## src/rtl/enemy_pkg.sv

```systemverilog
// rtl/enemy_pkg.sv - shared types, sprite defaults and respawn helpers for the enemy fleet
package enemy_pkg;

  typedef enum logic [1:0] {
    FALL    = 2'd0,
    EXPLODE = 2'd1,
    DEAD    = 2'd2
  } slot_state_e;

  localparam int SPRITE_W_DEF = 50;
  localparam int SPRITE_H_DEF = 50;

  // Next respawn column: advance by x_step, wrap back to x_min once the sprite would leave the screen.
  function automatic logic [9:0] respawn_x(input logic [9:0] cur_x, input int x_min,
                                           input int x_step, input int x_max);
    logic [10:0] nx;
    logic [9:0]  res;
    nx = {1'b0, cur_x} + 11'(x_step);
    if (nx > 11'(x_max)) res = 10'(x_min);
    else                 res = nx[9:0];
    return res;
  endfunction

  // Reset column of slot idx: x_min stepped idx times through the respawn rule.
  function automatic logic [9:0] init_x(input int idx, input int x_min,
                                        input int x_step, input int x_max);
    logic [9:0] xv;
    xv = 10'(x_min);
    for (int i = 0; i < idx; i++) xv = respawn_x(xv, x_min, x_step, x_max);
    return xv;
  endfunction

endpackage

```

## src/rtl/enemy_slot.sv

```systemverilog
// rtl/enemy_slot.sv - one enemy plane: fall/explode/dead FSM, explosion counter and position
module enemy_slot
  import enemy_pkg::*;
#(
  parameter int         SCREEN_W   = 640,
  parameter int         SPRITE_W   = SPRITE_W_DEF,
  parameter int         Y_LIMIT    = 430,
  parameter int         X_MIN      = 120,
  parameter int         X_STEP     = 100,
  parameter int         BOOM_TICKS = 255,
  parameter logic [9:0] INIT_X     = 10'd120
) (
  input  logic       clk,
  input  logic       rst,
  input  logic       move_tick,
  input  logic       boom,
  input  logic       revive,
  input  logic [2:0] step,
  output logic [9:0] pos_x,
  output logic [9:0] pos_y,
  output logic       alive,
  output logic       visible,
  output logic       exploding,
  output logic       kill_now
);

  localparam int          X_MAX    = SCREEN_W - SPRITE_W;
  localparam logic [10:0] Y_LIM11  = 11'(Y_LIMIT);
  localparam logic [7:0]  BOOM_END = 8'(BOOM_TICKS);

  slot_state_e state_q, state_d;
  logic [9:0]  x_q, x_d, y_q, y_d;
  logic [7:0]  cnt_q, cnt_d;
  logic [10:0] y_stepped;
  logic [9:0]  x_resp;
  logic [7:0]  cnt_inc;

  assign y_stepped = {1'b0, y_q} + {8'd0, step};
  assign x_resp    = respawn_x(x_q, X_MIN, X_STEP, X_MAX);
  assign cnt_inc   = cnt_q + 8'd1;

  // State, position and explosion counter registers.
  always_ff @(posedge clk or negedge rst) begin
    if (!rst) begin
      state_q <= FALL;
      x_q     <= INIT_X;
      y_q     <= 10'd0;
      cnt_q   <= 8'd0;
    end else begin
      state_q <= state_d;
      x_q     <= x_d;
      y_q     <= y_d;
      cnt_q   <= cnt_d;
    end
  end

  // Next state and datapath; nothing moves except on a motion tick.
  always_comb begin
    state_d = state_q;
    x_d     = x_q;
    y_d     = y_q;
    cnt_d   = cnt_q;
    if (move_tick) begin
      case (state_q)
        FALL: begin
          if (boom) begin
            state_d = EXPLODE;
            cnt_d   = 8'd1;
          end else if (revive || (y_stepped >= Y_LIM11)) begin
            x_d = x_resp;
            y_d = 10'd0;
          end else begin
            y_d = y_stepped[9:0];
          end
        end
        EXPLODE: begin
          cnt_d = cnt_inc;
          if (cnt_inc == BOOM_END) state_d = DEAD;
        end
        DEAD: begin
          if (revive) begin
            state_d = FALL;
            x_d     = x_resp;
            y_d     = 10'd0;
          end
        end
        default: state_d = FALL;
      endcase
    end
  end

  // Status decode for the fleet-level scoring and pixel logic.
  always_comb begin
    alive     = (state_q == FALL);
    visible   = (state_q != DEAD);
    exploding = (state_q == EXPLODE);
    kill_now  = move_tick && boom && (state_q == FALL);
  end

  assign pos_x = x_q;
  assign pos_y = y_q;

endmodule

```

## src/rtl/enemy_fleet_ctrl.sv

```systemverilog
// rtl/enemy_fleet_ctrl.sv - N-slot enemy fleet: slot array, kill scoring, pixel owner mux; SPEED_RAMP_EN enables kill-based fall speed
module enemy_fleet_ctrl
  import enemy_pkg::*;
#(
  parameter int N_ENEMY    = 4,
  parameter int SPRITE_W   = SPRITE_W_DEF,
  parameter int SPRITE_H   = SPRITE_H_DEF,
  parameter int SCREEN_W   = 640,
  parameter int Y_LIMIT    = 430,
  parameter int X_MIN      = 120,
  parameter int X_STEP     = 100,
  parameter int BOOM_TICKS = 255
) (
  input  logic                   clk,
  input  logic                   rst,
  input  logic                   move_tick,
  input  logic [N_ENEMY-1:0]     boom,
  input  logic [N_ENEMY-1:0]     revive,
  input  logic [9:0]             x,
  input  logic [9:0]             y,
  output logic [10*N_ENEMY-1:0]  enemy_x,
  output logic [10*N_ENEMY-1:0]  enemy_y,
  output logic [N_ENEMY-1:0]     alive,
  output logic                   pix_en,
  output logic [2:0]             pix_slot,
  output logic                   pix_boom,
  output logic [11:0]            pix_addr,
  output logic                   kill_pulse,
  output logic [15:0]            kill_count
);

  localparam logic [9:0]  SW10 = 10'(SPRITE_W);
  localparam logic [9:0]  SH10 = 10'(SPRITE_H);
  localparam logic [11:0] SW12 = 12'(SPRITE_W);

  logic [N_ENEMY-1:0] visible, exploding, kill_now, hit;
  logic [9:0]         dx [N_ENEMY];
  logic [9:0]         dy [N_ENEMY];
  logic [2:0]         step;
  logic [3:0]         kill_pc;
  logic [16:0]        kc_sum;
  logic               hit_en, hit_boom;
  logic [2:0]         hit_slot;
  logic [11:0]        hit_addr;

`ifdef SPEED_RAMP_EN
  // Fall speed grows by one pixel per 16 kills, capped at four.
  always_comb begin
    step = 3'd1 + {1'b0, ((kill_count[15:6] != 10'd0) ? 2'd3 : kill_count[5:4])};
  end
`else
  assign step = 3'd1;
`endif

  for (genvar i = 0; i < N_ENEMY; i++) begin : g_slot
    enemy_slot #(
      .SCREEN_W  (SCREEN_W),
      .SPRITE_W  (SPRITE_W),
      .Y_LIMIT   (Y_LIMIT),
      .X_MIN     (X_MIN),
      .X_STEP    (X_STEP),
      .BOOM_TICKS(BOOM_TICKS),
      .INIT_X    (init_x(i, X_MIN, X_STEP, SCREEN_W - SPRITE_W))
    ) u_slot (
      .clk      (clk),
      .rst      (rst),
      .move_tick(move_tick),
      .boom     (boom[i]),
      .revive   (revive[i]),
      .step     (step),
      .pos_x    (enemy_x[10*i +: 10]),
      .pos_y    (enemy_y[10*i +: 10]),
      .alive    (alive[i]),
      .visible  (visible[i]),
      .exploding(exploding[i]),
      .kill_now (kill_now[i])
    );

    // Unsigned offsets wrap for pixels left of/above the box, so one compare bounds both sides.
    assign dx[i]  = x - enemy_x[10*i +: 10];
    assign dy[i]  = y - enemy_y[10*i +: 10];
    assign hit[i] = (dx[i] < SW10) && (dy[i] < SH10) && visible[i];
  end

  // Number of slots that entered EXPLODE on this tick.
  always_comb begin
    kill_pc = 4'd0;
    for (int i = 0; i < N_ENEMY; i++) kill_pc = kill_pc + {3'd0, kill_now[i]};
  end

  assign kc_sum = {1'b0, kill_count} + {13'd0, kill_pc};

  // Kill pulse and saturating kill total.
  always_ff @(posedge clk or negedge rst) begin
    if (!rst) begin
      kill_pulse <= 1'b0;
      kill_count <= 16'd0;
    end else begin
      kill_pulse <= |kill_now;
      kill_count <= kc_sum[16] ? 16'hFFFF : kc_sum[15:0];
    end
  end

  // Pixel owner: scan from the top index down so the lowest hit index ends up winning.
  always_comb begin
    hit_en   = 1'b0;
    hit_slot = 3'd0;
    hit_boom = 1'b0;
    hit_addr = 12'd0;
    for (int i = N_ENEMY - 1; i >= 0; i--) begin
      if (hit[i]) begin
        hit_en   = 1'b1;
        hit_slot = 3'(i);
        hit_boom = exploding[i];
        hit_addr = {2'b00, dx[i]} + ({2'b00, dy[i]} * SW12);
      end
    end
  end

  // Registered pixel outputs feeding the external sprite ROM stage.
  always_ff @(posedge clk or negedge rst) begin
    if (!rst) begin
      pix_en   <= 1'b0;
      pix_slot <= 3'd0;
      pix_boom <= 1'b0;
      pix_addr <= 12'd0;
    end else begin
      pix_en   <= hit_en;
      pix_slot <= hit_slot;
      pix_boom <= hit_boom;
      pix_addr <= hit_addr;
    end
  end

endmodule

```

## config.mk

```make
export PLATFORM = asap7
export DESIGN_NAME = enemy_fleet_ctrl
export DESIGN_NICKNAME = d
export VERILOG_FILES = /design/src/rtl/enemy_pkg.sv /design/src/rtl/enemy_slot.sv /design/src/rtl/enemy_fleet_ctrl.sv
export SDC_FILE = /design/constraint.sdc
export NUM_CORES = 1
export LEC_CHECK = 0
export ABC_AREA = 1
export BUFFER_PORTS_ARGS = -buffer_cell BUFx2_ASAP7_75t_R
export CAP_MARGIN = 20
export CORE_MARGIN = 1
export CORE_UTILIZATION = 62
export CORNER = BC
export CTS_BUF_LIST = BUFx4_ASAP7_75t_R
export DETAILED_ROUTE_END_ITERATION = 8
export PLACE_DENSITY = 0.89
export SLEW_MARGIN = 10
export SYNTH_ARGS = -nofsm -noshare
export SYNTH_HDL_FRONTEND = slang
export SYNTH_SLANG_ARGS = --single-unit
export TNS_END_PERCENT = 1
```

## constraint.sdc

```tcl
# times in ps, capacitances in fF
create_clock -name clk -period 730 [get_ports clk]
set_input_delay 146 -clock clk [delete_from_list [all_inputs] [get_ports clk]]
set_output_delay 146 -clock clk [all_outputs]
set_load 1 [all_outputs]
```

## asap7_excerpts/config.mk

```make
# From asap7/config.mk (excerpt)
# A value set with ?= is a default, which the design's own settings replace.
export DONT_USE_CELLS          = *x1p*_ASAP7* *xp*_ASAP7*
export DONT_USE_CELLS          += SDF* ICG*
export IO_PLACER_H             ?= M4
export IO_PLACER_V             ?= M5
export MIN_ROUTING_LAYER       ?= M2
export MIN_CLK_ROUTING_LAYER   ?= M4
export MAX_ROUTING_LAYER       ?= M7
```

## asap7_excerpts/tech.lef

```lef
# From asap7/lef/asap7_tech_1x_201209.lef (excerpt)
LAYER M1
  TYPE ROUTING ;
  DIRECTION VERTICAL ;
  PITCH 0.036 ;
  WIDTH 0.018 ;
END M1
LAYER M2
  TYPE ROUTING ;
  DIRECTION HORIZONTAL ;
  WIDTH 0.018 ;
  PITCH 0.045 0.036 ;
END M2
LAYER M3
  TYPE ROUTING ;
  DIRECTION VERTICAL ;
  PITCH 0.036 ;
  WIDTH 0.018 ;
END M3
LAYER M4
  TYPE ROUTING ;
  DIRECTION HORIZONTAL ;
  PITCH 0.048 ;
  WIDTH 0.024 ;
END M4
LAYER M5
  TYPE ROUTING ;
  DIRECTION VERTICAL ;
  PITCH 0.048 ;
  WIDTH 0.024 ;
END M5
LAYER M6
  TYPE ROUTING ;
  DIRECTION HORIZONTAL ;
  PITCH 0.064 ;
  WIDTH 0.032 ;
END M6
LAYER M7
  TYPE ROUTING ;
  DIRECTION VERTICAL ;
  PITCH 0.064 ;
  WIDTH 0.032 ;
  TYPE ROUTING ;
  DIRECTION VERTICAL ;
END M7
# From asap7/lef/asap7sc7p5t_28_R_1x_220121a.lef (excerpt)
SITE asap7sc7p5t
  CLASS CORE ;
  SIZE 0.054 BY 0.270 ;
END asap7sc7p5t
```

## asap7_excerpts/setRC.tcl

```tcl
# From asap7/setRC.tcl (excerpt)
# Resistance in kohm and capacitance in fF, per um of wire. Final timing uses extracted values instead.
set_layer_rc -layer M2 -resistance 4.62311E-02 -capacitance 1.84542E-01
set_layer_rc -layer M3 -resistance 3.63251E-02 -capacitance 1.53955E-01
set_layer_rc -layer M4 -resistance 2.03083E-02 -capacitance 1.89434E-01
set_layer_rc -layer M5 -resistance 1.93005E-02 -capacitance 1.71593E-01
set_layer_rc -layer M6 -resistance 1.18619E-02 -capacitance 1.76146E-01
set_layer_rc -layer M7 -resistance 1.25311E-02 -capacitance 1.47030E-01
set_wire_rc -signal -resistance 3.23151E-02 -capacitance 1.73323E-01
set_wire_rc -clock -resistance 5.13971E-02 -capacitance 1.44549E-01
```

## asap7_excerpts/cells.lib

```liberty
/* An excerpt, not the whole library; the values are those that the flow read. Cells: for some kinds
   of gate, the type with the most total area after synthesis of the first run. It also covers part
   of the worst setup path after synthesis of the first run. Delay tables are given for some arcs of
   that path, cut to the rows and columns near its slews and loads. Of an arc's conditions, only
   those that set its delay on the path are kept. Units and nominal conditions, the same in each
   file, are given once. Everything else is left out. */
/* asap7/lib/NLDM/asap7sc7p5t_AO_RVT_FF_nldm_211120.lib.gz */
library (asap7sc7p5t_AO_RVT_FF_nldm_211120) {
  delay_model : table_lookup;
  capacitive_load_unit (1,ff);
  leakage_power_unit : "1pW";
  time_unit : "1ps";
  voltage_unit : "1V";
  input_threshold_pct_fall : 50;
  input_threshold_pct_rise : 50;
  nom_temperature : 0;
  nom_voltage : 0.77;
  output_threshold_pct_fall : 50;
  output_threshold_pct_rise : 50;
  slew_lower_threshold_pct_fall : 10;
  slew_lower_threshold_pct_rise : 10;
  slew_upper_threshold_pct_fall : 90;
  slew_upper_threshold_pct_rise : 90;
  operating_conditions (PVT_0P77V_0C) {
    process : 1;
    temperature : 0;
    voltage : 0.77;
  }
  lu_table_template (delay_template_7x7_x1) {
    variable_1 : input_net_transition;
    variable_2 : total_output_net_capacitance;
  }
  cell (AOI21x1_ASAP7_75t_R) {
    area : 0.11664;
    pin (Y) {
      direction : output;
      function : "(!A1 * !B) + (!A2 * !B)";
      timing () {
        related_pin : "B";
        timing_sense : negative_unate;
        timing_type : combinational;
        when : "(A1 * !A2)";
        cell_fall (delay_template_7x7_x1) {
          index_1 ("10, 20");
          index_2 ("0.72, 1.44, 2.88");
          values ( \
            "6.48864, 8.12205, 10.7903", \
            "8.177, 10.2935, 13.6661" \
          );
        }
      }
    }
    pin (A1) {
      direction : input;
      capacitance : 1.23979;
    }
    pin (A2) {
      direction : input;
      capacitance : 1.08977;
    }
    pin (B) {
      direction : input;
      capacitance : 1.24162;
    }
  }
}
/* asap7/lib/NLDM/asap7sc7p5t_INVBUF_RVT_FF_nldm_220122.lib.gz */
library (asap7sc7p5t_INVBUF_RVT_FF_nldm_211120) {
  lu_table_template (delay_template_7x7_x1) {
    variable_1 : input_net_transition;
    variable_2 : total_output_net_capacitance;
  }
  cell (BUFx4f_ASAP7_75t_R) {
    area : 0.11664;
    pin (Y) {
      direction : output;
      function : "A";
      timing () {
        related_pin : "A";
        timing_sense : positive_unate;
        timing_type : combinational;
        cell_rise (delay_template_7x7_x1) {
          index_1 ("5, 10");
          index_2 ("2.88, 5.76, 11.52, 23.04");
          values ( \
            "12.3425, 14.6753, 18.7598, 26.5801", \
            "13.8758, 16.171, 20.2855, 28.1012" \
          );
        }
      }
    }
    pin (A) {
      direction : input;
      capacitance : 1.08995;
    }
  }
  cell (INVx1_ASAP7_75t_R) {
    area : 0.04374;
    leakage_power () {
      value : 32.6162;
    }
    pin (Y) {
      direction : output;
      function : "!A";
      timing () {
        related_pin : "A";
        timing_sense : negative_unate;
        timing_type : combinational;
        cell_fall (delay_template_7x7_x1) {
          index_1 ("20, 40");
          index_2 ("1.44, 2.88");
          values ( \
            "10.1602, 14.3589", \
            "13.0167, 18.6943" \
          );
        }
      }
    }
    pin (A) {
      direction : input;
      capacitance : 0.683716;
    }
  }
}
/* asap7/lib/NLDM/asap7sc7p5t_OA_RVT_FF_nldm_211120.lib.gz */
library (asap7sc7p5t_OA_RVT_FF_nldm_211120) {
  lu_table_template (delay_template_7x7_x1) {
    variable_1 : input_net_transition;
    variable_2 : total_output_net_capacitance;
  }
  cell (OA21x2_ASAP7_75t_R) {
    area : 0.10206;
    pin (Y) {
      direction : output;
      function : "(A1 * B) + (A2 * B)";
      timing () {
        related_pin : "B";
        timing_sense : positive_unate;
        timing_type : combinational;
        when : "(A1 * !A2)";
        cell_rise (delay_template_7x7_x1) {
          index_1 ("20, 40, 80");
          index_2 ("1.44, 2.88, 5.76");
          values ( \
            "18.9316, 21.4773, 25.8598", \
            "21.713, 24.3251, 28.7729", \
            "25.7161, 28.3808, 32.8934" \
          );
        }
      }
    }
    pin (A1) {
      direction : input;
      capacitance : 0.618357;
    }
    pin (A2) {
      direction : input;
      capacitance : 0.64849;
    }
    pin (B) {
      direction : input;
      capacitance : 0.636321;
    }
  }
}
/* asap7/lib/NLDM/asap7sc7p5t_SIMPLE_RVT_FF_nldm_211120.lib.gz */
library (asap7sc7p5t_SIMPLE_RVT_FF_nldm_250407) {
  lu_table_template (delay_template_7x7) {
    variable_1 : input_net_transition;
    variable_2 : total_output_net_capacitance;
  }
  cell (FAx1_ASAP7_75t_R) {
    area : 0.20412;
    cell_leakage_power : 145.43;
    leakage_power () {
      value : 145.43;
    }
    pin (CON) {
      direction : output;
      function : "(!A * !B) + (!A * !CI) + (!B * !CI)";
    }
    pin (SN) {
      direction : output;
      function : "(A * B * !CI) + (A * !B * CI) + (!A * B * CI) + (!A * !B * !CI)";
      timing () {
        related_pin : "CI";
        timing_sense : positive_unate;
        timing_type : combinational;
        when : "(!A * B)";
        cell_fall (delay_template_7x7) {
          index_1 ("10, 20, 40");
          index_2 ("0.72, 1.44, 2.88, 5.76");
          values ( \
            "27.638, 36.8233, 54.9027, 90.6886", \
            "30.5261, 39.8049, 57.9584, 93.8075", \
            "35.7476, 45.6047, 64.1416, 100.149" \
          );
        }
      }
      timing () {
        related_pin : "CI";
        timing_sense : non_unate;
        timing_type : combinational;
        cell_fall (delay_template_7x7) {
          index_1 ("5, 10, 20, 40");
          index_2 ("1.44, 2.88, 5.76, 11.52");
          values ( \
            "35.3848, 53.402, 89.0951, 160.297", \
            "36.8233, 54.9027, 90.6886, 161.961", \
            "39.8049, 57.9584, 93.8075, 165.103", \
            "45.6047, 64.1416, 100.149, 171.524" \
          );
        }
      }
    }
    pin (A) {
      direction : input;
      capacitance : 2.04328;
    }
    pin (B) {
      direction : input;
      capacitance : 2.24198;
    }
    pin (CI) {
      direction : input;
      capacitance : 1.65129;
    }
  }
  cell (NAND2x1_ASAP7_75t_R) {
    area : 0.08748;
    cell_leakage_power : 73.0228;
    leakage_power () {
      value : 73.0228;
    }
    pin (Y) {
      direction : output;
      function : "(!A) + (!B)";
    }
    pin (A) {
      direction : input;
      capacitance : 1.07898;
    }
    pin (B) {
      direction : input;
      capacitance : 1.08055;
    }
  }
  cell (NOR2x1_ASAP7_75t_R) {
    area : 0.08748;
    pin (Y) {
      direction : output;
      function : "(!A * !B)";
      timing () {
        related_pin : "A";
        timing_sense : negative_unate;
        timing_type : combinational;
        cell_fall (delay_template_7x7) {
          index_1 ("40, 80, 160");
          index_2 ("1.44, 2.88, 5.76");
          values ( \
            "16.8677, 21.8466, 29.9675", \
            "21.9238, 28.4973, 39.1519", \
            "28.8276, 37.3514, 51.4132" \
          );
        }
      }
    }
    pin (A) {
      direction : input;
      capacitance : 1.08944;
    }
    pin (B) {
      direction : input;
      capacitance : 1.10419;
    }
  }
  cell (XOR2x2_ASAP7_75t_R) {
    area : 0.16038;
    cell_leakage_power : 157.72;
    leakage_power () {
      value : 157.72;
    }
    pin (Y) {
      direction : output;
      function : "(A * !B) + (!A * B)";
      timing () {
        related_pin : "A";
        timing_sense : non_unate;
        timing_type : combinational;
        cell_rise (delay_template_7x7) {
          index_1 ("5, 10");
          index_2 ("1.44, 2.88, 5.76");
          values ( \
            "23.4709, 26.0977, 30.5693", \
            "24.9618, 27.5928, 32.0635" \
          );
        }
      }
    }
    pin (A) {
      direction : input;
      capacitance : 0.995826;
    }
    pin (B) {
      direction : input;
      capacitance : 1.08174;
    }
  }
}
/* asap7/lib/NLDM/asap7sc7p5t_SEQ_RVT_FF_nldm_220123.lib */
library (asap7sc7p5t_SEQ_RVT_FF_nldm_220123) {
  cell (DFFASRHQNx1_ASAP7_75t_R) {
    area : 0.37908;
    leakage_power () {
      value : 190.671;
    }
    pin (QN) {
      direction : output;
      function : "IQN";
    }
    pin (CLK) {
      direction : input;
      capacitance : 0.503152;
    }
    pin (D) {
      direction : input;
      capacitance : 0.623429;
    }
    pin (RESETN) {
      direction : input;
      capacitance : 0.802909;
    }
    pin (SETN) {
      direction : input;
      capacitance : 1.16446;
    }
    ff (IQN,IQNN) {
      clear : "!SETN";
      clocked_on : "CLK";
      next_state : "!D";
      preset : "!RESETN";
    }
  }
}
```

== After elaboration in Yosys (flattened, before gate mapping) ==
Index checks and enable logic that the tools add are counted.

* Add/sub/neg operators: 28
* Multipliers: 4
* $lt $le $gt $ge: 16
* Equal/unequal tests: 36
* Muxes and demuxes: 77
* Reduce and logical (&&, ||, !) cells: 49

{| class="wikitable"
|+ Operators by type and width
! kind !! number
|-
| 10-bit two-way mux || 28
|-
| 10-bit case mux with 2 select lines || 8
|-
| 10-bit by 6-bit < comparator with 1-bit output, second input constant || 8
|-
| 10-bit subtractor || 8
|-
| 8-bit case mux with 2 select lines || 4
|-
| 10-bit by 12-bit adder with 12-bit output || 4
|-
| 12-bit two-way mux || 4
|-
| 2-bit != test, second input constant || 24
|-
| 10-bit by 1-bit adder with 11-bit output, second input constant || 4
|-
| 10-bit by 7-bit adder with 11-bit output, second input constant || 4
|-
| 11-bit by 9-bit greater-or-equal comparator with 1-bit output, second input constant || 4
|-
| 11-bit by 10-bit > comparator with 1-bit output, second input constant || 4
|-
| 10-bit by 5-bit multiplier with 11-bit output, second input constant || 4
|-
| 8-bit by 1-bit adder with 8-bit output, second input constant || 4
|-
| 8-bit == test, second input constant || 4
|-
| 8-bit two-way mux || 4
|-
| 4-bit AND reduction || 8
|-
| 2-bit two-way mux || 13
|-
| 2-bit case mux with 3 select lines || 4
|-
| 5-bit AND reduction || 4
|-
| 16-bit by 4-bit adder with 17-bit output || 1
|-
| 1-bit logical AND || 16
|-
| 16-bit two-way mux || 1
|-
| 2-bit nonzero test || 8
|-
| other kinds (11) || 35
|}

* Flip-flop bits (word level): 154
* Bits of input ports: 31
* Output and inout bits: 118
* Logic and storage cells: 232

== Logic depth before layout (Yosys ltp) ==
Gate-level depths: netlist of the first run.

* Depth in word-level cells: 8
* Gate-level depth with buffers: 25

== Cells and area by module ==
A second synthesis of the first run with hierarchy kept.

* Cell total of the unflattened synthesis: 2121
* Area, all modules: 251.024 um^2

{| class="wikitable"
|+ Modules (own cells, without submodules)
! module !! instances !! cells each !! area an instance (um^2) !! sequential area each (um^2)
|-
| enemy_fleet_ctrl || 1 || 1149 || 129.470 || 12.510
|-
| enemy_slot (g_slot[0].u_slot ...) || 3 || 245 || 30.093 || 10.235
|-
| enemy_slot (g_slot[3].u_slot) || 1 || 237 || 31.274 || 10.235
|}

== Worst setup path after synthesis of the first run ==
Ideal clock, no wire load.

* Kind: input -> register
* From: input port y[1]
* To: register pix_addr[11]
* Data arrival time: 627.4 ps
* Data required time: 715.0 ps
* Path slack: 87.6 ps
* Stages: 20
* Path buffers: 1
* Path through: BUFx4f > INVx2 > FAx1 > INVx1 > FAx1 > NAND2x1 > OA21x2 > XOR2x2 > XNOR2x2 > FAx1 > INVx1 > FAx1 > FAx1 > FAx1 > NOR2x1 > XOR2x2 > XOR2x2 > AOI21x1 > AOI21x1 > NAND2x1

* Word-level cells in the longest chain between the ends: 8
* Elaborated cells on any way between the ends: 28
* Those cells by class: add/sub (8); mul (4); order compare (4); mux (4); reduce/logical (8)

{| class="wikitable"
|+ Ends and longest elaborated chain
! element !! RTL line !! RTL
|-
| from (decl) || enemy_fleet_ctrl.sv:20 || <nowiki>input logic [9:0] y,</nowiki>
|-
| branches (longest 7 deep; another with 10-bit by 12-bit adder with 12-bit output) || - ||
|-
| 12-bit two-way mux (*) || enemy_fleet_ctrl.sv:111 || <nowiki>if (hit[i]) begin</nowiki>
|-
| named net hit_addr[11] || enemy_fleet_ctrl.sv:44 || <nowiki>logic [11:0] hit_addr;</nowiki>
|-
| to (signal assigned) || enemy_fleet_ctrl.sv:131 || <nowiki>pix_addr <= hit_addr;</nowiki>
|-
| to (decl) || enemy_fleet_ctrl.sv:27 || <nowiki>output logic [11:0] pix_addr,</nowiki>
|}

Mark *: on every way through the listed nets, which the timed path passes.
A chain may end at the register's enable or synchronous reset.

== Worst setup path in the final report of the first run ==
Ends and elaborated chain as after synthesis.

== Use of the excerpt's cells after synthesis of the first run ==
{| class="wikitable"
|+ Instances and area
! cell !! number !! area of all instances (um^2)
|-
| DFFASRHQNx1 || 141 || 53.450
|-
| XOR2x2 || 153 || 24.538
|-
| INVx1 || 347 || 15.178
|-
| NAND2x1 || 167 || 14.609
|-
| FAx1 || 67 || 13.676
|-
| NOR2x1 || 152 || 13.297
|-
| AOI21x1 || 88 || 10.264
|-
| OA21x2 || 65 || 6.634
|-
| BUFx4f || 3 || 0.350
|-
| other types (35) || 605 || 65.595
|-
| all cells || 1788 || 217.592
|}

== Worst setup path after synthesis of the first run, arc by arc ==
Ideal clock, no wire load.

* Kind: input -> register
* Input arrival: 146.0 ps

{| class="wikitable"
|+ Arcs
! cell !! arc !! transitions !! input slew (ps) !! fanout !! load (fF) !! arc delay (ps) !! output arrival (ps)
|-
| BUFx4f || A to Y || rise to rise || 0.0 || 8 || 9.96 || 16.1 || 162.1
|-
| INVx2 || A to Y || rise to fall || 17.9 || 5 || 8.29 || 16.5 || 178.7
|-
| FAx1 || A to CON || fall to rise || 23.3 || 1 || 0.68 || 18.3 || 197.0
|-
| INVx1 || A to Y || rise to fall || 27.2 || 3 || 2.77 || 15.5 || 212.5
|-
| FAx1 || CI to SN || fall to fall || 19.4 || 6 || 5.14 || 86.0 || 298.5
|-
| NAND2x1 || A to Y || fall to rise || 75.5 || 2 || 1.69 || 27.0 || 325.5
|-
| OA21x2 || B to Y || rise to rise || 29.6 || 1 || 0.92 || 19.3 || 344.8
|-
| XOR2x2 || A to Y || rise to rise || 9.6 || 2 || 1.56 || 25.1 || 369.9
|-
| XNOR2x2 || A to Y || rise to fall || 9.5 || 1 || 2.24 || 27.1 || 397.1
|-
| FAx1 || B to CON || fall to rise || 10.6 || 1 || 0.68 || 16.3 || 413.4
|-
| INVx1 || A to Y || rise to fall || 25.6 || 1 || 1.65 || 11.6 || 425.0
|-
| FAx1 || CI to CON || fall to rise || 14.2 || 1 || 1.65 || 21.2 || 446.2
|-
| FAx1 || CI to SN || rise to fall || 34.9 || 1 || 2.24 || 54.4 || 500.6
|-
| FAx1 || B to CON || fall to rise || 41.5 || 2 || 2.13 || 33.3 || 533.8
|-
| NOR2x1 || A to Y || rise to fall || 44.5 || 2 || 1.76 || 18.6 || 552.4
|-
| XOR2x2 || B to Y || fall to rise || 20.9 || 1 || 0.92 || 27.6 || 580.0
|-
| XOR2x2 || A to Y || rise to fall || 7.6 || 1 || 1.24 || 19.6 || 599.6
|-
| AOI21x1 || A1 to Y || fall to rise || 8.0 || 1 || 1.24 || 9.1 || 608.7
|-
| AOI21x1 || B to Y || rise to fall || 17.7 || 1 || 1.05 || 8.7 || 617.3
|-
| NAND2x1 || A to Y || fall to rise || 13.4 || 1 || 0.62 || 10.1 || 627.4
|}

* Data arrival time: 627.4 ps
* Data required time: 715.0 ps
* Path slack: 87.6 ps

==> results.yml, run 1 <==
setup_path:
  crit_required_ps: 774
  critPathSlowestCell: "FAx1"
  start_kind: "primary input"
  endpoint_kind: "register"
  arrival_ps: 657
  crit_type: "primary input to register"
  r2r_start: "g_slot[0].u_slot.pos_y[1]"
  critPathMaxFanout: 6
  crit_top_cell: "FAx1"
  crit_path_start: "y[1]"
  path_cells: "BUFx2 -> INVx2 -> FAx1 -> INVx1 -> FAx1 -> NAND2x1 -> OA21x2 -> XOR2x2 -> XNOR2x2 -> FAx1 -> INVx1 -> FAx1 -> FAx1 -> FAx1 -> NOR2x1 -> XOR2x2 -> XOR2x2 -> AOI21x1 -> AOI21x1 -> NAND2x1"
  cpPeakStageDelay_ps: 91
synth:
  syn_area_per_cell_um2: 0.122
  seq_area_frac_synth_pct: 24.6
  synth_warnings: 1
  netlist_top_cells_area: "DFFASRHQNx1 25%, XOR2x2 11%, INVx1 7.0%"
  netlist_instances: 1788
  synth_compound_area_share_pct: 22.3
  yosys.area_share.xor_xnor_pct: 14.2
  synth_top_area_share_pct: 24.6
  synthFlopType: "DFFASRHQNx1"
  synthArstFlopShare_pct: 100
  synth.cell_area_um2: 218
  post-synth-top-area-cell: "DFFASRHQNx1"
  synth_cell_types: 44
  synth_comb_area_leader: "simple AND/OR/NAND/NOR gates"
  ys_ff_latch: 141
  synthAdderAreaFrac_pct: 7.07
  synthSimpleGateAreaFrac_pct: 22.6
grt:
  grt_pass1_vias: 14900
  grt_overflow_total: 0
  gr-usage-all-layers_pct: 13.2
  grt_pass1_wl_um: 7360
  grt_max_degree: 81
timing:
  tns_ps: 0
  rsz0062_at_grt: "false"
  period_minus_slack_ps: 613
  finalHoldViolCount: 0
  setup-violations-final: 0
  fin_crit_sh_pct: 84.0
  fin_skew_ps: 5.24
  slew_violations: 0
  timing.fmax_mhz: 1630
  maxSlewHeadroom_pct: 46.0
  worst_pin_slew_ps: 173
detailed_routing:
  wl_m4_um: 600
  drt-initial-drc-count: 289
  vias: 16000
  viasPerCell: 7.28
  wirelength_m2_um: 1450
  wl_per_cell_um: 2.13
  routed_wl_um: 4680
  drcViolationCount: 0
  dr_wl_m3_um: 2500
  firstDrtPassIters: 4
  final_antenna_net_count: 0
die:
  row_count: 69
  die_area_um2: 430
  die_w_um: 20.7
  core_um2: 348
  io_pins: 149
  start_util_pct: 62.5
  die_y_um: 20.7
layout:
  area_delta_synth_final_pct: 10.1
  drive_gt1_share_pct: 28.8
  most-common-layout-cells: "347 x INVx1, 167 x NAND2x1, 153 x XOR2x2"
  final_common_cell: "INVx1"
  fin_nets: 2143
  fillers: 1694
  diodes: 0
clock_tree:
  cts_tree: "built"
  clock_latency_ps: 61
  hold_buffers: 0
  clkTransAtPathRegs_ps: 22
  cts_max_level: 4
  cts_resized: 0
  numClockSinks: 141
  cts_root_buf: "BUFx4"
  postCtsSetupBuffers: 0
  cts_buffer_depth: 2
  cts_buffers: 17
min_path:
  worstHoldStart: "kill_count[15]"
  min_path_type: "register to register"
placement:
  gp_congestion: 0.611
  io_buffers: 135
  dp_hpwl_um: 3880
flow_run:
  drv_cap: 0
status:
  status: "completed"
layout make-up:
class                   instances  area (um^2)  share of cell area (%)
clock buffers                  17         1.74                   0.724
clock inverters                15         3.60                    1.50
inverters                     356         15.7                    6.57
multi-input cells            1235          144                    60.1
flip-flops and latches        141         53.5                    22.3
well taps                     138         4.02                    1.68
tie cells                     154         6.74                    2.81
repair buffers                140         10.4                    4.32
cell usage after synthesis, types with 7 or more instances:
library cell and number:
AOI21x1 88, XNOR2x2 35, OAI21x1 84, OR3x1 9, OA211x2 21, OA21x2 65, FAx1 67, NAND2x1 167
DFFASRHQNx1 141, AND3x1 48, NAND3x1 10, AOI22x1 32, NOR2x2 8, MAJx2 13, BUFx3 8, XOR2x2 153
AO22x1 16, NAND2x2 7, OR4x1 11, NOR2x1 152, AO32x1 16, OR2x2 11, AO21x1 89, INVx2 7
INVx1 347, BUFx2 40, AND2x2 96
layer usage:
metal	up-vias	global-route usage (%)	part of all wire [%]
M1	5877	-	-
M2	8851	28.3	31
M3	1128	29.4	54
M4	135	3.50	13
M5	0	2.93	2.7
M6	0	0	0
M7	-	0	0
cell families after synthesis:
| kind of cell | Yosys count |
|---|---|
| other | 2 |
| XOR/XNOR | 192 |
| flip-flops | 141 |
| buffers and inverters | 410 |
| adder cells (fa/ha/maj) | 80 |
| AND/OR/NAND/NOR | 534 |
| AO/OA/AOI/OAI | 429 |
flip-flops by register name, summed over array words and instances (netlist names), 2 cells and up:
| name | flops |
|---|---|
| g_slot.u_slot.pos_y | 36 |
| g_slot.u_slot.cnt_q | 32 |
| g_slot.u_slot.pos_x | 32 |
| kill_count | 16 |
| pix_addr | 12 |
| g_slot.u_slot.state_q | 8 |
| pix_slot | 2 |
worst max-delay path: cells and delay by family:
family | cells | cell delay [ps]
compound gates | 3 | 40
xor+xnor | 4 | 101
buf+inv | 4 | 57
simple gates | 3 | 67
fa+ha+maj | 6 | 242
worst paths after layout:
check                                             to  slack (ps)  cells after the start
min in group asynchronous  g_slot[0].u_slot.pos_x[8]         113                      1
max                                     pix_addr[11]         117                     20
min reg2reg                           kill_count[15]          38                      1
max in group asynchronous  g_slot[2].u_slot.pos_x[8]         494                      2
max reg2reg                             pix_addr[11]         149                     19
min                                   kill_count[15]          38                      1
per-stage QoR:
stage	util [%]	hold WS, ps	worst slack (ps)	cells	instance area [um^2]
6_report	68.8	38.5	117	2196	240
5_1_grt	68.8	38.8	98.0	2196	240
4_1_cts	68.8	37.9	119	2196	240
3_5_place_dp	67.3	37.3	58.2	2164	234
3_3_place_gp	67.3	37.4	67.5	2164	234
2_1_floorplan	-	36.0	87.6	1940	224
Power of run 1 is not shown: default switching activity piles up to over one toggle a cycle in this logic, so the estimate is an artifact.
==> run 2, diff against run 1 <==
- clock period: 730 -> 600 ps (I/O delays scaled with it)
==> results.yml, run 2 (synthesis results as in run 1) <==
setup_path:
  critPathMaxFanout: 6
  endpoint_kind: "register"
  crit_type: "register to register"
  crit_required_ps: 647
  start_kind: "register"
  arrival_ps: 631
timing:
  rsz0062_at_grt: "false"
  fin_crit_sh_pct: 97.3
  finalHoldViolCount: 0
  maxSlewHeadroom_pct: 46.1
  period_minus_slack_ps: 584
  fin_skew_ps: 5.86
  hold_slack_ps: 38.0
  slew_violations: 0
  worst_pin_slew_ps: 172
  timing.fmax_mhz: 1710
  setup-violations-final: 0
  tns_ps: 0
clock_tree:
  cts_resized: 0
  numClockSinks: 141
  clkTransAtPathRegs_ps: 21
  cts_root_buf: "BUFx4"
  postCtsSetupBuffers: 0
  cts_buffers: 17
  cts_buffer_depth: 2
  cts_tree: "built"
  clock_latency_ps: 62
  cts_max_level: 4
  hold_buffers: 0
placement:
  io_buffers: 135
  dpl.cell_count: 2186
  gp_congestion: 0.609
  dp_hpwl_um: 3930
  placed_area_um2: 236
layout:
  final_common_cell: "INVx1"
  diodes: 0
  stdcell_area_um2: 242
  area_delta_synth_final_pct: 11.0
  fin_nets: 2165
  largest_register_ffs: 36
  drive_gt1_share_pct: 29.6
  most-common-layout-cells: "347 x INVx1, 167 x NAND2x1, 153 x XOR2x2"
  stdcell_count: 2218
detailed_routing:
  final_antenna_net_count: 0
  wl_m4_um: 669
  vias: 16100
  routed_wl_um: 4740
  drcViolationCount: 0
  drt-initial-drc-count: 290
  firstDrtPassIters: 4
  wirelength_m2_um: 1450
  wl_per_cell_um: 2.14
  viasPerCell: 7.28
  dr_wl_m3_um: 2470
die:
  io_pins: 149
  core_um2: 348
  die_area_um2: 430
  die_y_um: 20.7
  row_count: 69
  start_util_pct: 62.5
  die_w_um: 20.7
flow_run:
  drv_cap: 0
grt:
  grt_max_degree: 54
  grt_pass1_wl_um: 7430
  grt_overflow_total: 0
  gr-usage-all-layers_pct: 13.4
  grt_pass1_vias: 15000
min_path:
  min_path_type: "register to register"
status:
  status: "completed"
[run 2: final cells by class]
class                           count  area [um^2]
Tie cell                          154         6.74
Multi-Input combinational cell   1235          144
Tap cell                          138         4.02
Clock buffer                       17         1.74
Fill cell                        1723          106
Inverter                          356         15.8
Sequential cell                   141         53.5
Clock inverter                     15         3.63
Timing Repair Buffer              162         12.3
[run 2: path summary, 6_finish.rpt]
path                                                 from                   endpoint  slack, ps  cells past startpoint
worst max-delay path            g_slot[0].u_slot.pos_y[1]               pix_addr[11]         16                     19
worst max register to register  g_slot[0].u_slot.pos_y[1]               pix_addr[11]         16                     19
min in group asynchronous                             rst  g_slot[0].u_slot.pos_x[9]         70                      1
worst min-delay path                       kill_count[15]             kill_count[15]         38                      1
worst min register to register             kill_count[15]             kill_count[15]         38                      1
max in group asynchronous                             rst  g_slot[2].u_slot.pos_x[8]        413                      2
[run 2: critical path, cell delays in order, from the launching register on]
cell and delay [ps]:
DFFASRHQNx1 60, INVx1 27, FAx1 22, INVx1 19, FAx1 99, NAND2x1 31
OA21x2 21, XOR2x2 26, XNOR2x2 27, FAx1 17, INVx1 13, FAx1 24
FAx1 52, FAx1 32, NOR2x1 18, XOR2x2 28, XOR2x2 20, AOI21x1 9
AOI21x1 9, NAND2x1 13
[run 2: per-stage QoR]
step | setup WS, ps | util (%)
6_report | 16.0 | 69.4
4_1_cts | 23.1 | 69.4
5_1_grt | 4.23 | 69.4
2_1_floorplan | 0.747 | -
3_5_place_dp | -37.2 | 67.9
3_3_place_gp | -27.7 | 67.9
[run 2: metal layers]
| layer | track usage [%] | part of all wire [%] |
|---|---|---|
| M7 | 0 | 0 |
| M6 | 0 | 0.021 |
| M5 | 3.10 | 3.1 |
| M4 | 3.79 | 14 |
| M3 | 29.0 | 52 |
| M2 | 29.2 | 31 |
Power of run 2 is left out for the same reason.
==> run 3, diff against run 2 <==
- ABC_AREA: 1 -> not set
- TNS_END_PERCENT: 1 -> not set
==> results.yml, run 3 <==
setup_path:
  crit_type: "primary input to register"
  r2r_cells: 24
  rrSetupSlack_ps: 34
  r2r-end: "pix_addr[11]"
  crit_path_end: "pix_addr[11]"
  cp.buffers_inverters: 8
  crit_path_start: "y[0]"
  cpPeakStageDelay_ps: 47
  arrival_ps: 632
  critPathSlowestCell: "FAx1"
  crit_cells: 25
  critPathMaxFanout: 4
  cp_top_family: "adder cells"
  start_kind: "primary input"
  crit_required_ps: 653
  endpoint_kind: "register"
  r2r_start: "g_slot[0].u_slot.pos_y[1]"
  crit_top_cell: "FAx1"
detailed_routing:
  wl_per_cell_um: 2.21
  viasPerCell: 7.68
  drcViolationCount: 0
  drt-initial-drc-count: 414
  firstDrtPassIters: 4
  routed_wl_um: 4690
  final_antenna_net_count: 0
  vias: 16300
clock_tree:
  hold_buffers: 0
  postCtsSetupBuffers: 0
  cts_root_buf: "BUFx4"
  numClockSinks: 141
  cts_buffer_depth: 2
  cts_max_level: 4
  cts_tree: "built"
  cts_resized: 0
  clkTransAtPathRegs_ps: 20
  clock_latency_ps: 61
  cts_buffers: 17
die:
  io_pins: 149
  core_um2: 339
  row_count: 68
  die_area_um2: 420
  start_util_pct: 62.6
  die_y_um: 20.5
  die_w_um: 20.5
synth:
  netlist_top_cells_area: "DFFASRHQNx1 25%, XNOR2x2 12%, FAx1 6.4%"
  syn_area_per_cell_um2: 0.127
  netlist_instances: 1668
  yosysMostFrequentCell: "INVx1"
  synthFlopType: "DFFASRHQNx1"
  post-synth-top-area-cell: "DFFASRHQNx1"
  synthArstFlopShare_pct: 100
  synth_top_area_share_pct: 25.2
  synth_cell_types: 46
  yosys-top-cells-count: "240 x INVx1, 154 x XNOR2x2, 141 x DFFASRHQNx1, 128 x AO21x1, 85 x BUFx2"
  seq_area_frac_synth_pct: 25.2
  ys_ff_latch: 141
  synth_warnings: 1
  synth.cell_area_um2: 212
timing:
  timing.fmax_mhz: 1730
  rsz0062_at_grt: "false"
  maxSlewHeadroom_pct: 33.4
  setup-violations-final: 0
  worst_pin_slew_ps: 213
  finalHoldViolCount: 0
  period_minus_slack_ps: 579
  slew_violations: 0
  fin_skew_ps: 7.51
  fin_crit_sh_pct: 96.5
status:
  status: "completed"
grt:
  grt_max_degree: 61
  grt_overflow_total: 0
  gr-usage-all-layers_pct: 13.7
  grt_pass1_wl_um: 7330
  grt_pass1_vias: 14900
layout:
  area_delta_synth_final_pct: 11.6
  diodes: 0
  drive_gt1_share_pct: 38.7
  fin_nets: 2066
  fin_util_pct: 69.8
  most-common-layout-cells: "238 x INVx1, 154 x XNOR2x2, 141 x DFFASRHQNx1, 141 x TIEHIx1, 134 x BUFx2"
  largest_register_ffs: 36
  final_common_cell: "INVx1"
min_path:
  hold_path_depth: 1
  min_path_type: "register to register"
flow_run:
  drv_cap: 0
placement:
  gp_congestion: 0.609
  dp_hpwl_um: 3800
  io_buffers: 135
run 3: cell types whose count changed after synthesis, moves of 50 or more:
cell     change
XNOR2x2    +119
NOR2x1      -87
XOR2x2     -115
MAJx2       +50
AOI21x1     -70
NAND2x1     -96
INVx1      -107
OR3x1       +68
run 3: cell type report:
cell class	count	area (um^2)
clock buffer	19	1.94
multi-input combinational	1183	140
tie	154	6.74
clock inverter	13	1.53
fill	1633	102
sequential	141	53.5
inverter	242	10.7
tap	136	3.97
timing repair buffer	229	18.2
run 3: logic make-up after synthesis:
logic type | Yosys count | synth area share (%)
xor+xnor | 197 | 14.9
simple gates | 468 | 20.2
fa+ha+maj | 130 | 10.3
compound gates | 388 | 20.6
flops | 141 | 25.2
buf+inv | 342 | 8.67
other cells | 2 | 0.0412
run 3: worst min path at each step:
stage                         from        endpoint
detailed placement  kill_count[15]  kill_count[15]
CTS                 kill_count[15]  kill_count[15]
global placement    kill_count[15]  kill_count[15]
floorplan           kill_count[15]  kill_count[15]
global route        kill_count[15]  kill_count[15]
finish              kill_count[15]  kill_count[15]
run 3: per-layer routing:
| layer | GRT usage [%] | routed length [um] | up-vias |
|---|---|---|---|
| M3 | 29.3 | 2420 | 1258 |
| M7 | 0 | 0 | - |
| M1 | - | - | 5880 |
| M6 | 0 | 1 | 0 |
| M5 | 3.04 | 147 | 6 |
| M2 | 29.4 | 1450 | 8970 |
| M4 | 4.61 | 671 | 152 |
run 3: worst register-to-register path, stage delays in order, from the launching register on:
cell and delay, ps:
DFFASRHQNx1 45, INVx1 20, FAx1 37, INVx1 16, FAx1 47, BUFx3 24, XNOR2x2 23, XNOR2x2 28
FAx1 18, INVx1 12, FAx1 17, INVx1 12, FAx1 22, FAx1 35, BUFx3 19, FAx1 21
INVx1 9, AND2x2 16, XNOR2x2 21, XNOR2x2 25, AND4x1 23, INVx1 6, OA211x2 25, AO221x1 22
AO21x2 18
run 3: stage by stage:
stage	TNS, ps	cell area [um^2]	cells	setup WS [ps]	hold slack, ps
global route	0	237	2117	6.34	40.8
finish	0	237	2117	20.8	40.2
floorplan	-63.2	219	1820	-59.4	38.2
global placement	-78.0	233	2085	-24.8	39.4
detailed placement	-122	233	2085	-34.4	39.6
CTS	0	237	2117	26.5	39.7
Power of run 3 is left out for the same reason.
